## src/rtl/td4_prog_mem_pkg.sv

```systemverilog
// -----------------------------------------------------------------------------
// td4_prog_mem_pkg
// Shared definitions for the TD4 serial-loadable program memory:
//   - memory geometry (depth 16, 8-bit words, 4-bit address)
//   - controller state encoding (RUN / LOAD / RELEASE)
//   - debug bundle exposing controller and deserializer state
// -----------------------------------------------------------------------------
package td4_prog_mem_pkg;

    localparam int MEM_DEPTH = 16;
    localparam int WORD_W    = 8;
    localparam int ADDR_W    = $clog2(MEM_DEPTH);
    localparam int BCNT_W    = $clog2(WORD_W);

    typedef enum logic [1:0] {
        ST_RUN     = 2'd0,
        ST_LOAD    = 2'd1,
        ST_RELEASE = 2'd2
    } state_e;

    // Observation bundle for checkers: controller state plus deserializer state.
    typedef struct packed {
        state_e              state;
        logic [BCNT_W-1:0]   bit_cnt;
        logic [WORD_W-1:0]   shift;
    } dbg_t;

endpackage

```

## src/rtl/td4_sipo_8bit.sv

```systemverilog
// -----------------------------------------------------------------------------
// td4_sipo_8bit
// Serial-in parallel-out deserializer: 8-bit shift register (MSB first, new
// bit enters at the LSB) plus a 3-bit count of accepted bits.
//
// Ports:
//   clk, rst       clock, asynchronous active-high reset
//   clr_i          synchronous clear of shift register and bit counter
//                  (takes priority over shift_en_i for the stored state)
//   shift_en_i     accept sdi_i on this edge
//   sdi_i          serial data bit
//   byte_o         completed byte {shift[6:0], sdi_i}, valid when byte_ready_o
//   byte_ready_o   high in the cycle whose edge accepts the 8th bit
//   shift_o        current shift register contents
//   bit_cnt_o      number of bits accepted toward the current byte
// -----------------------------------------------------------------------------
module td4_sipo_8bit
    import td4_prog_mem_pkg::*;
(
    input  logic              clk,
    input  logic              rst,
    input  logic              clr_i,
    input  logic              shift_en_i,
    input  logic              sdi_i,
    output logic [WORD_W-1:0] byte_o,
    output logic              byte_ready_o,
    output logic [WORD_W-1:0] shift_o,
    output logic [BCNT_W-1:0] bit_cnt_o
);

    logic [WORD_W-1:0] shift_q, shift_d;
    logic [BCNT_W-1:0] cnt_q, cnt_d;

    always_comb begin
        shift_d = shift_q;
        cnt_d   = cnt_q;
        if (clr_i) begin
            shift_d = '0;
            cnt_d   = '0;
        end else if (shift_en_i) begin
            shift_d = {shift_q[WORD_W-2:0], sdi_i};
            // Counter wraps 7 -> 0 on the 8th bit, ready for the next byte.
            cnt_d   = cnt_q + BCNT_W'(1);
        end
    end

    always_ff @(posedge clk or posedge rst) begin
        if (rst) begin
            shift_q <= '0;
            cnt_q   <= '0;
        end else begin
            shift_q <= shift_d;
            cnt_q   <= cnt_d;
        end
    end

    // The completed byte includes the bit being accepted this cycle, so the
    // consumer can write it on the same edge that accepts the 8th bit.
    assign byte_o       = {shift_q[WORD_W-2:0], sdi_i};
    assign byte_ready_o = shift_en_i && (cnt_q == BCNT_W'(WORD_W - 1));
    assign shift_o      = shift_q;
    assign bit_cnt_o    = cnt_q;

endmodule

```

## src/rtl/td4_prog_mem.sv

```systemverilog
// -----------------------------------------------------------------------------
// td4_prog_mem
// 16 x 8 program memory for a TD4-style CPU with a serial loader. The CPU
// reads combinationally at any time; a load session streams bytes MSB first
// and writes them sequentially from index 0 while holding the CPU in reset.
//
// Parameters:
//   RELEASE_CYC   cycles cpu_hold stays high after a load ends (must be >= 1)
//
// Ports:
//   clk, rst      clock, asynchronous active-high reset
//   addr          CPU fetch address
//   data          mem[addr], combinational
//   ld_en         load session request (level)
//   bit_vld       one-cycle strobe qualifying sdi
//   sdi           serial program bit, MSB first
//   cpu_hold      high in LOAD and RELEASE (CPU reset)
//   ld_busy       high in LOAD
//   ld_done       one-cycle pulse after the 16th byte has been written
//   wptr          index of the next byte to be written
//   dbg_o         controller state, bit count and shift register
//
// Handshake: sdi is consumed on every rising edge where bit_vld is high and
// the controller is in LOAD; there is no back-pressure, bits strobed in any
// other state are dropped.
// -----------------------------------------------------------------------------
module td4_prog_mem
    import td4_prog_mem_pkg::*;
#(
    parameter int RELEASE_CYC = 2
) (
    input  logic              clk,
    input  logic              rst,
    input  logic [ADDR_W-1:0] addr,
    output logic [WORD_W-1:0] data,
    input  logic              ld_en,
    input  logic              bit_vld,
    input  logic              sdi,
    output logic              cpu_hold,
    output logic              ld_busy,
    output logic              ld_done,
    output logic [ADDR_W-1:0] wptr,
    output dbg_t              dbg_o
);

    localparam int                RC_W     = (RELEASE_CYC > 1) ? $clog2(RELEASE_CYC) : 1;
    localparam logic [RC_W-1:0]   REL_LAST = RC_W'(RELEASE_CYC - 1);
    localparam logic [ADDR_W-1:0] LAST_IDX = ADDR_W'(MEM_DEPTH - 1);

    state_e            state_q;
    logic [ADDR_W-1:0] wptr_q;
    logic [RC_W-1:0]   rel_cnt_q;
    logic              cpu_hold_q;
    logic              ld_busy_q;
    logic              ld_done_q;
    logic [WORD_W-1:0] mem_q [MEM_DEPTH];

    logic              shift_en;
    logic              sipo_clr;
    logic              byte_wr;
    logic              last_byte;
    logic              load_end;
    logic [WORD_W-1:0] sipo_byte;
    logic [WORD_W-1:0] sipo_shift;
    logic [BCNT_W-1:0] sipo_cnt;

    // Deserializer
    td4_sipo_8bit u_sipo (
        .clk          (clk),
        .rst          (rst),
        .clr_i        (sipo_clr),
        .shift_en_i   (shift_en),
        .sdi_i        (sdi),
        .byte_o       (sipo_byte),
        .byte_ready_o (byte_wr),
        .shift_o      (sipo_shift),
        .bit_cnt_o    (sipo_cnt)
    );

    // Event decode. A byte completing on the same edge that ld_en is seen low
    // is still written; the abort only redirects the next state.
    always_comb begin
        shift_en  = (state_q == ST_LOAD) && bit_vld;
        last_byte = byte_wr && (wptr_q == LAST_IDX);
        load_end  = (state_q == ST_LOAD) && (last_byte || !ld_en);
        // Clear on entry to LOAD, and on exit so a partial byte never lingers.
        sipo_clr  = ((state_q == ST_RUN) && ld_en) || load_end;
    end

    // Controller FSM with registered outputs
    always_ff @(posedge clk or posedge rst) begin
        if (rst) begin
            state_q    <= ST_RUN;
            wptr_q     <= '0;
            rel_cnt_q  <= '0;
            cpu_hold_q <= 1'b0;
            ld_busy_q  <= 1'b0;
            ld_done_q  <= 1'b0;
        end else begin
            ld_done_q <= 1'b0;
            unique case (state_q)
                ST_RUN: begin
                    if (ld_en) begin
                        state_q    <= ST_LOAD;
                        wptr_q     <= '0;
                        cpu_hold_q <= 1'b1;
                        ld_busy_q  <= 1'b1;
                    end
                end
                ST_LOAD: begin
                    if (byte_wr) begin
                        wptr_q <= wptr_q + ADDR_W'(1);  // wraps 15 -> 0
                    end
                    if (load_end) begin
                        state_q   <= ST_RELEASE;
                        ld_busy_q <= 1'b0;
                        rel_cnt_q <= '0;
                        ld_done_q <= last_byte;
                    end
                end
                ST_RELEASE: begin
                    if (rel_cnt_q == REL_LAST) begin
                        state_q    <= ST_RUN;
                        cpu_hold_q <= 1'b0;
                    end else begin
                        rel_cnt_q <= rel_cnt_q + RC_W'(1);
                    end
                end
                default: begin
                    state_q    <= ST_RUN;
                    cpu_hold_q <= 1'b0;
                    ld_busy_q  <= 1'b0;
                end
            endcase
        end
    end

    // Program array: reset to NOP, written only by the deserializer in LOAD.
    always_ff @(posedge clk or posedge rst) begin
        if (rst) begin
            for (int i = 0; i < MEM_DEPTH; i++) begin
                mem_q[i] <= '0;
            end
        end else if (byte_wr) begin
            mem_q[wptr_q] <= sipo_byte;
        end
    end

    assign data     = mem_q[addr];
    assign cpu_hold = cpu_hold_q;
    assign ld_busy  = ld_busy_q;
    assign ld_done  = ld_done_q;
    assign wptr     = wptr_q;

    always_comb begin
        dbg_o         = '0;
        dbg_o.state   = state_q;
        dbg_o.bit_cnt = sipo_cnt;
        dbg_o.shift   = sipo_shift;
    end

endmodule

```

## config.mk

```make
export PLATFORM = ihp-sg13g2
export DESIGN_NAME = td4_prog_mem
export DESIGN_NICKNAME = d
export VERILOG_FILES = /design/src/rtl/td4_prog_mem_pkg.sv /design/src/rtl/td4_sipo_8bit.sv /design/src/rtl/td4_prog_mem.sv
export SDC_FILE = /design/constraint.sdc
export NUM_CORES = 1
export LEC_CHECK = 0
export BUFFER_PORTS_ARGS = -buffer_cell sg13g2_buf_2
export CAP_MARGIN = 10
export CORE_AREA = 18 18 151 187
export DETAILED_ROUTE_END_ITERATION = 8
export DIE_AREA = 0 0 169 205
export PLACE_DENSITY = 0.87
export SETUP_SLACK_MARGIN = 0.02
export SYNTH_ARGS = -nofsm -noshare
export SYNTH_HDL_FRONTEND = slang
export SYNTH_SLANG_ARGS = --single-unit
```

## constraint.sdc

```tcl
create_clock -name clk -period 3.15 [get_ports clk]
set_input_delay 0.1575 -clock clk [delete_from_list [all_inputs] [get_ports clk]]
set_output_delay 0.1575 -clock clk [all_outputs]
set_load 0.005 [all_outputs]
```

==> results of run 1 <==
==> final timing paths <==
kind | startpoint | end | slack [ps]
max reg2reg | u_sipo.bit_cnt_o[1] | mem_q[83] | 1280
min in group asynchronous | rst | mem_q[4] | 140
min reg2reg | u_sipo.shift_o[7] | u_sipo.shift_o[7] | 290
max | u_sipo.bit_cnt_o[1] | mem_q[83] | 1280
max in group asynchronous | rst | mem_q[98] | 1960
min | sdi | mem_q[72] | 60
==> metal layers <==
metal	part of all wire, %	global-route usage (%)	vias to the layer above
Metal5	0.039	0	-
Metal4	2.8	0.0131	2
Metal3	41	13.5	132
Metal2	56	25.8	2277
Metal1	-	-	2239
==> layout by cell type (no fill, tap or decap), types with 2 or more instances in the layout <==
master / n
a21oi_1: 3
a22oi_1: 25
and2_1: 6
buf_1: 75
buf_16: 16
buf_2: 36
buf_8: 33
dfrbpq_1: 149
inv_1: 18
mux2_1: 130
mux4_1: 32
nand2_1: 21
nand2b_1: 6
nand3_1: 13
nand3b_1: 2
nand4_1: 2
nor2_1: 5
nor2b_1: 6
nor4_1: 6
nor4_2: 10
o21ai_1: 16
or2_1: 4
or4_1: 3
==> logic make-up after synthesis <==
group / synth area share [%]
xor gates and xnor gates: 0.112
muxes: 27.7
AOI/OAI and AO/OA: 3.53
DFF: 56.5
and+or+nand+nor: 6.91
buffers and inverters: 5.31
==> area by class of cell <==
type,instances,area share (%)
Sequential cell,149,49.6
Multi-Input combinational cell,293,33.6
Clock buffer,49,10.2
Timing Repair Buffer,112,6.02
Clock inverter,11,0.406
Inverter,7,0.259
==> power groups by stage <==
stage	Clock, mW	Combinational [mW]	Sequential [mW]
floorplan	0	0.158	2.65
global placement	0	0.212	2.64
detailed placement	0	0.220	2.64
CTS	2.18	0.223	2.62
global route	2.26	0.243	2.62
finish	2.18	0.224	2.62
==> flip-flops by register name, indices dropped and copies added, names as in the netlist <==
name,count
mem_q,128
u_sipo.shift_o,8
u_sipo.bit_cnt_o,3
cpu_hold,1
state_q,2
ld_busy,1
rel_cnt_q,1
ld_done,1
wptr,4
==> through the flow <==
| step | cell area (µm²) | setup slack (ps) | power (mW) | cells |
|---|---|---|---|---|
| 6_report | 14700 | 1280 | 5.02 | 621 |
| 3_3_place_gp | 13200 | 1410 | 2.85 | 560 |
| 2_1_floorplan | 12900 | 245 | 2.81 | 509 |
| 5_1_grt | 14700 | 1160 | 5.13 | 621 |
| 3_5_place_dp | 13200 | 1370 | 2.86 | 560 |
| 4_1_cts | 14700 | 1300 | 5.02 | 621 |
==> metrics, run 1 <==
Worst-path clk slew 30 ps; RSZ-0062 raised after global routing false; Synth top area share between 50% and 60%; Metal4 WL between 600 and 700 µm; Ys Warns 1; number of setup buffers added after CTS 0; Finished Core Util 66.9%; Pint 4.22 mW; sequential area share after synthesis 56.5%; max-cap viol count 0; maximum vdd ir drop 0.00392 V; DRT Pass-1 Iters 4; Worst Path Required approximately 3400 ps; syn avg cell area 25.4 µm²; wl on Metal2 13000 µm; initial drt markers 332; H-tree levels 5; power per cell area 341 nW/µm²; synthesized cell area 12900 µm²; antenna cells 0; Final #Nets roughly 620; root buffer cell buf_8; Resized Gates After CTS 0; CP Launch Type register; clock latency on the worst-skew pair roughly 370 ps; achievable frequency 0.536 GHz; Worst slew margin 73.9%; count leader, synth dfrbpq_1; Vias 4650; detailed placement HPWL 16300 µm; Psw 0.805 mW; vias in the first global route 4913; area taken by multi-input logic gates 4940 µm²; top post-synthesis cells by area dfrbpq_1, mux2_1, mux4_1; routed vias/inst 7.49; TAP cells 0; Final Hold Fails 0; CP max stage cell nor4_2; switching share of power 16.0%; skew final 5.89 ps; worst path bufs/invs 2; post-synth cell types 26; Largest stage delay, worst path 540 ps; Crit. path cell count 5; slew of the pin with the lowest slew margin approximately 650 ps; Most Frequent Cell on Critical Path buf_1; Flop pwr share a little over half; clock buffer depth 3; RePlAce Congestion 0.515; hold path depth 2; initial antenna violation count 0; Die W 169 µm; Post-synth top cells dfrbpq_1, mux2_1, mux4_1; # rows 44; first-pass GRT wire length 36500 µm; delay-heaviest family, CP simple AND/OR/NAND/NOR gates; Crit. End Element register; routed wl Metal3 9650 µm; initial core utilization about three fifths; WL final 23300 µm; Tmin final approximately 1900 ps; die extent in y 205 µm; Clock Power Share about 43%; core area 22000 µm²; Post-Syn Nets 518; CP max FO 8; Leakage 584 nW; Synth Flop Type dfrbpq_1; DIE AREA 34600 µm²; fin. max-slew vios 0; DRC violations left 0; period utilisation layout slightly below 60%; register area ~7300 µm²; Total Negative Setup Slacks 0 ps; largest net degree at the start of global routing 17; TritonCTS clock tree built; Overflow after GRT 0; Fillers 876; failing checks max-fanout violations; drt wl/cell roughly 38 µm; Synth area leader dfrbpq_1; outcome finished with violations; Synth Register Bits 149; Setup CP Type reg -> reg; Post-DRT Antenna Nets 0; Post-Synthesis Cells between 500 and 600; crit-path cells nand3_1 -> buf_1 -> buf_1 -> nor4_2 -> mux2_1; Post-CTS Hold Buffers 1; worst r2r path cells 5; IO Port Bufs 36; count of final setup violators 0; Area Overhead vs Synth 14.0%; max-fanout violation count 1; CTS sink count 149; Top-Level Pins 37; number of CTS-inserted buffers 49; Hold WC Path Type in -> reg; Worst EP arrival 2110 ps; combinational group share of total power 4.5%; Global Route Usage Sum 9.45%; hold slack final 57.7 ps; fraction of layout cells with a size suffix above 1 between 15 and 20%
Note: power is estimated with default switching activity, not from simulation.
==> run 2, diff against run 1 <==
--- a/config.mk
+++ b/config.mk
@@ -5,12 +5,13 @@
 export SDC_FILE = /design/constraint.sdc
 export NUM_CORES = 1
 export LEC_CHECK = 0
+export ABC_AREA = 1
 export BUFFER_PORTS_ARGS = -buffer_cell sg13g2_buf_2
 export CAP_MARGIN = 10
-export CORE_AREA = 18 18 151 187
+export CORE_AREA = 18 18 159 197
 export DETAILED_ROUTE_END_ITERATION = 8
-export DIE_AREA = 0 0 169 205
-export PLACE_DENSITY = 0.87
+export DIE_AREA = 0 0 177 215
+export PLACE_DENSITY = 0.88
 export SETUP_SLACK_MARGIN = 0.02
 export SYNTH_ARGS = -nofsm -noshare
 export SYNTH_HDL_FRONTEND = slang
==> constraint.sdc (replaced) <==
create_clock -name clk -period 1.75 [get_ports clk]
set_input_delay 0.0875 -clock clk [delete_from_list [all_inputs] [get_ports clk]]
set_output_delay 0.0875 -clock clk [all_outputs]
set_load 0.005 [all_outputs]
==> metrics, run 2 <==
Synth area leader dfrbpq_1; antenna cells 0; Synth Flop Type dfrbpq_1; Ys Warns 1; WL final 31900 µm; hold path depth 5; Fillers 1161; drt wl/cell roughly 27 µm; delay-heaviest family, CP simple AND/OR/NAND/NOR gates; vias in the first global route 7503; routed vias/inst 6.66; IO Port Bufs 36; Synth Register Bits 149; initial drt markers 575; root buffer cell buf_8; Hold EP wptr[1]; synthesized cell area 14800 µm²; max-fanout violation count 1; power per cell area 544 nW/µm²; max reg flops 128; TritonCTS clock tree built; clock buffer depth 3; outcome finished with violations; failing checks max-fanout violations; RePlAce Congestion 0.532; Resized Gates After CTS 0; max-cap viol count 0; Total Negative Setup Slacks 0 ps; worst r2r path cells 6; Largest stage delay, worst path 340 ps; top post-synthesis cells by area dfrbpq_1, nand2_1, nand4_1; post-synth cell types 26; DRT Pass-1 Iters 5; largest net degree at the start of global routing 17; most common cell after layout, fill and taps aside nand2_1; CP max FO 8; Global Route Usage Sum 11.7%; Setup CP Type reg -> reg; Biggest register mem_q; Post-Syn Nets 1032; # rows 47; skew final 12.2 ps; H-tree levels 5; Final #Nets 1171; Post-Synthesis Cells 1023; hold slack final 88.6 ps; Worst slew margin 82.8%; fin. max-slew vios 0; R2R setup slack 190 ps; syn avg cell area between 10 and 15 µm²; Area Overhead vs Synth 13.0%; sequential area share after synthesis 49.2%; Synth top area share 49.2%; Top-Level Pins 37; initial antenna violation count 0; Tmin final 1560 ps; Die W 177 µm; fraction of layout cells with a size suffix above 1 between 10 and 15%; Overflow after GRT 0; Vias 7798; Post-DRT Antenna Nets 0; most frequent cells in the layout nand2_1, dfrbpq_1, buf_1, nand3_1, nand4_1; clock latency on the worst-skew pair 370 ps; RSZ-0062 raised after global routing false; reg2reg start state_q[0]; achievable frequency 0.641 GHz; Final Hold Fails 0; Hold WC Path Type in -> reg; DRC violations left 0; Hold Crit Start bit_vld; count leader, synth nand2_1; maximum vdd ir drop 0.00934 V; CTS sink count 149; slew of the pin with the lowest slew margin 431 ps; Post-synth top cells nand2_1, dfrbpq_1, nand3_1; CP Launch Type register; count of final setup violators 0; detailed placement HPWL 22400 µm; crit-path cells nand3_1 -> nor3_2 -> buf_1 -> nand3_1 -> nand2_1 -> nand2_1; DIE AREA between 30000 and 40000 µm²; worst path bufs/invs 1; core area 25000 µm²; period utilisation layout about nine tenths; number of CTS-inserted buffers about 50; Worst Path Required around 2000 ps; CP max stage cell nand3_1; TAP cells 0; Worst R2R End mem_q[63]; Worst-path clk slew about 30 ps; Worst EP arrival 1800 ps; Crit. End Element register; initial core utilization roughly three fifths; Leakage 625 nW; die extent in y 215 µm; first-pass GRT wire length between 50000 and 60000 µm
## run 2: cell count changes in the layout (fill, tap and decap cells not counted), sizes merged, moves of 32 or more
cell   change
nand3     +93
nand4     +94
mux2     -130
inv       +41
nor2      +34
buf       +74
nand2    +382
mux4      -32
## run 2: cells by family after synthesis
| family | after synthesis | synth area share (%) |
|---|---|---|
| AO/OA/AOI/OAI | 35 | 2.18 |
| XOR/XNOR | 2 | 0.196 |
| buffers and inverters | 148 | 9.40 |
| flip-flops | 149 | 49.2 |
| AND/OR/NAND/NOR | 689 | 39.1 |
## run 2: per-layer routing
metal | part of all wire, % | global-route usage, % | routed length [µm] | vias up
Metal3 | 41 | 16.6 | 13100 | 476
Metal5 | 0.25 | 0 | 81 | -
Metal4 | 9.3 | 1.44 | 2970 | 12
Metal1 | - | - | - | 3739
Metal2 | 49 | 30.5 | 15700 | 3571
## run 2: per-stage QoR
stage          worst slack [ps]  cell area [µm²]  utilization [%]  std cells  power [mW]
2_1_floorplan               159            14800                -       1023        5.04
3_3_place_gp                348            15200             60.6       1107        5.16
3_5_place_dp                279            15200             60.6       1107        5.17
4_1_cts                     208            16800             67.1       1170        9.13
5_1_grt                    79.7            16800             67.1       1171        9.34
6_report                    191            16800             67.1       1171        9.12
## run 2: worst max-delay path by stage
stage / depth (start not counted) / endpoint / from / slack, ps
5_1_grt: 6 / mem_q[127] / u_sipo.bit_cnt_o[0] / 80
3_3_place_gp: 7 / mem_q[125] / u_sipo.bit_cnt_o[0] / 350
2_1_floorplan: 1 / cpu_hold / rst / 160
4_1_cts: 6 / mem_q[47] / u_sipo.bit_cnt_o[0] / 210
6_report: 6 / mem_q[63] / state_q[0] / 190
3_5_place_dp: 6 / mem_q[40] / state_q[0] / 280
## run 2: tightest hold or removal path, cell delays in order
cell	delay, ps
buf_2	60
nand3_1	90
nor2_1	80
o21ai_1	50
o21ai_1	40
## run 2: area by class of cell
cell class | instances | area (µm²) | area share, %
multi-input combinational | 726 | 6150 | 36.6
inverter | 48 | 267 | 1.59
timing repair buffer | 188 | 1500 | 8.93
clock inverter | 11 | 59.9 | 0.357
clock buffer | 49 | 1500 | 8.97
sequential | 149 | 7300 | 43.5
## run 2: repair_timing
item	in CTS	in global routing
endpoints found under the setup margin	0	1
setup buffers	0	1
endpoints found under the hold margin	8	0
hold buffers	3	0
## run 2: power by group
group | internal, mW | switching [mW] | total, mW
Sequential | 4.69 | 0.0370 | 4.73
Clock | 2.73 | 1.25 | 3.97
Combinational | 0.146 | 0.272 | 0.418
Total | 7.57 | 1.56 | 9.12
==> run 3, diff against run 2 <==
--- a/config.mk
+++ b/config.mk
@@ -6,11 +6,11 @@
 export NUM_CORES = 1
 export LEC_CHECK = 0
 export ABC_AREA = 1
-export BUFFER_PORTS_ARGS = -buffer_cell sg13g2_buf_2
 export CAP_MARGIN = 10
-export CORE_AREA = 18 18 159 197
+export CORE_AREA = 18 18 157 194
 export DETAILED_ROUTE_END_ITERATION = 8
-export DIE_AREA = 0 0 177 215
+export DIE_AREA = 0 0 175 212
+export DONT_BUFFER_PORTS = 1
 export PLACE_DENSITY = 0.88
 export SETUP_SLACK_MARGIN = 0.02
 export SYNTH_ARGS = -nofsm -noshare
==> metrics, run 3 (synthesized netlist as in run 2, its figures left out) <==
outcome finished with violations; failing checks max-fanout violations; Crit. End Element register; DIE AREA about 37000 µm²; Worst Path Required approximately 2000 ps; CP max stage cell nor3_2; antenna cells 0; count of final setup violators 0; initial core utilization 61.5%; Worst slew margin 84.9%; Finished Core Util 67.7%; RePlAce Congestion 0.522; Biggest register mem_q; fraction of layout cells with a size suffix above 1 9.12%; Tmin final 1600 ps; # rows 46; busiest grt layer Metal2; Area Overhead vs Synth 10.0%; CP max FO 8; DRC violations left 0; routed vias/inst 6.82; H-tree levels 5; DRT Pass-1 Iters 5; worst r2r path cells 7; achievable frequency 0.626 GHz; Setup CP Type reg -> reg; fin. max-slew vios 0; worst setup path startpoint state_q[0]; hold path depth 2; Global Route Usage Sum 11.5%; Largest stage delay, worst path 260 ps; Metal3 Use GR about 16%; Hold WC Path Type in -> out; Resized Gates After CTS 0; Die W about 180 µm; Total Negative Setup Slacks 0 ps; TritonCTS clock tree built; maximum vdd ir drop 0.00934 V; drt wl/cell 28.3 µm; slew of the pin with the lowest slew margin 380 ps; crit-path cells nand3_1 -> nor3_2 -> buf_1 -> nand3_1 -> buf_1 -> nand2_1 -> nand2_1; root buffer cell buf_8; initial antenna violation count 0; power per cell area 551 nW/µm²; first-pass GRT wire length a little under 50000 µm; Top-Level Pins 37; die extent in y 212 µm; WL final approximately 32000 µm; RSZ-0062 raised after global routing false; skew final 9.52 ps; Final Hold Fails 0; Metal2 Usage GRT 30.3%; largest net degree at the start of global routing 62; Worst-path clk slew 30 ps; total power 9.00 mW; Metal4 GRT Util 1.55%; Vias around 7600; max reg flops approximately 130; core area 24100 µm²; Final #Nets 1118; most frequent cells in the layout nand2_1, dfrbpq_1, buf_1, nand3_1, nand4_1; period utilisation layout roughly nine tenths; Leakage 602 nW; Overflow after GRT 0; vias in the first global route ~7000; reg2reg start state_q[0]; detailed placement HPWL roughly 21000 µm; Post-DRT Antenna Nets 0; clock buffer depth 3; TAP cells 0; max-cap viol count 0; initial drt markers 578; IO Port Bufs 0; most common cell after layout, fill and taps aside nand2_1; Worst EP arrival 1840 ps; Fillers approximately 1100; max-fanout violation count 1; clock latency on the worst-skew pair approximately 370 ps; CP Launch Type register; number of CTS-inserted buffers 49; CTS sink count ~150; Hold Crit Start addr[3]
## run 3: power by group
group | total [mW] | internal, mW | switching [mW]
Sequential | 4.74 | 4.69 | 0.0501
Combinational | 0.335 | 0.106 | 0.230
Clock | 3.92 | 2.73 | 1.19
Total | 9.00 | 7.53 | 1.47
## run 3: worst max-delay path, delay by kind of cell, from the launching register on
| kind | cells | cell delay, ps |
|---|---|---|
| and+or+nand+nor | 5 | 780 |
| buffers and inverters | 2 | 440 |
| DFF | 1 | 250 |
## run 3: cell type report
| cell class | count | area (µm²) | share of cell area (%) |
|---|---|---|---|
| inverter | 48 | 267 | 1.63 |
| multi-input combinational | 726 | 6150 | 37.6 |
| clock buffer | 49 | 1500 | 9.21 |
| timing repair buffer | 135 | 1060 | 6.46 |
| sequential | 149 | 7300 | 44.7 |
| clock inverter | 11 | 59.9 | 0.367 |
## run 3: path summary, 6_finish.rpt
check | slack [ps] | end
worst max-delay path | 150 | mem_q[17]
worst min-delay path | 270 | data[5]
worst max register to register | 150 | mem_q[17]
worst min register to register | 280 | mem_q[107]
max in group asynchronous | 770 | mem_q[107]
min in group asynchronous | 330 | mem_q[33]
## run 3: layer usage
layer,wire [µm],up-vias
Metal1,-,3636
Metal2,15700,3497
Metal5,84,-
Metal4,3340,18
Metal3,12400,471
## run 3: stage by stage
| step | cells | hold slack (ps) | area (µm²) | setup slack [ps] |
|---|---|---|---|---|
| after global routing | 1118 | 287 | 16300 | 27.0 |
| after floorplan | 1023 | 189 | 14800 | 159 |
| after global placement | 1050 | 202 | 14700 | 282 |
| after CTS | 1114 | 246 | 16300 | 155 |
| after detailed placement | 1050 | 199 | 14700 | 250 |
| final | 1118 | 267 | 16300 | 153 |
## run 3: what timing repair did
action,4_1_cts,5_1_grt
endpoints found under the setup margin,0,5
hold buffers,4,0
setup buffers,0,2
hold endpoints to repair,28,0
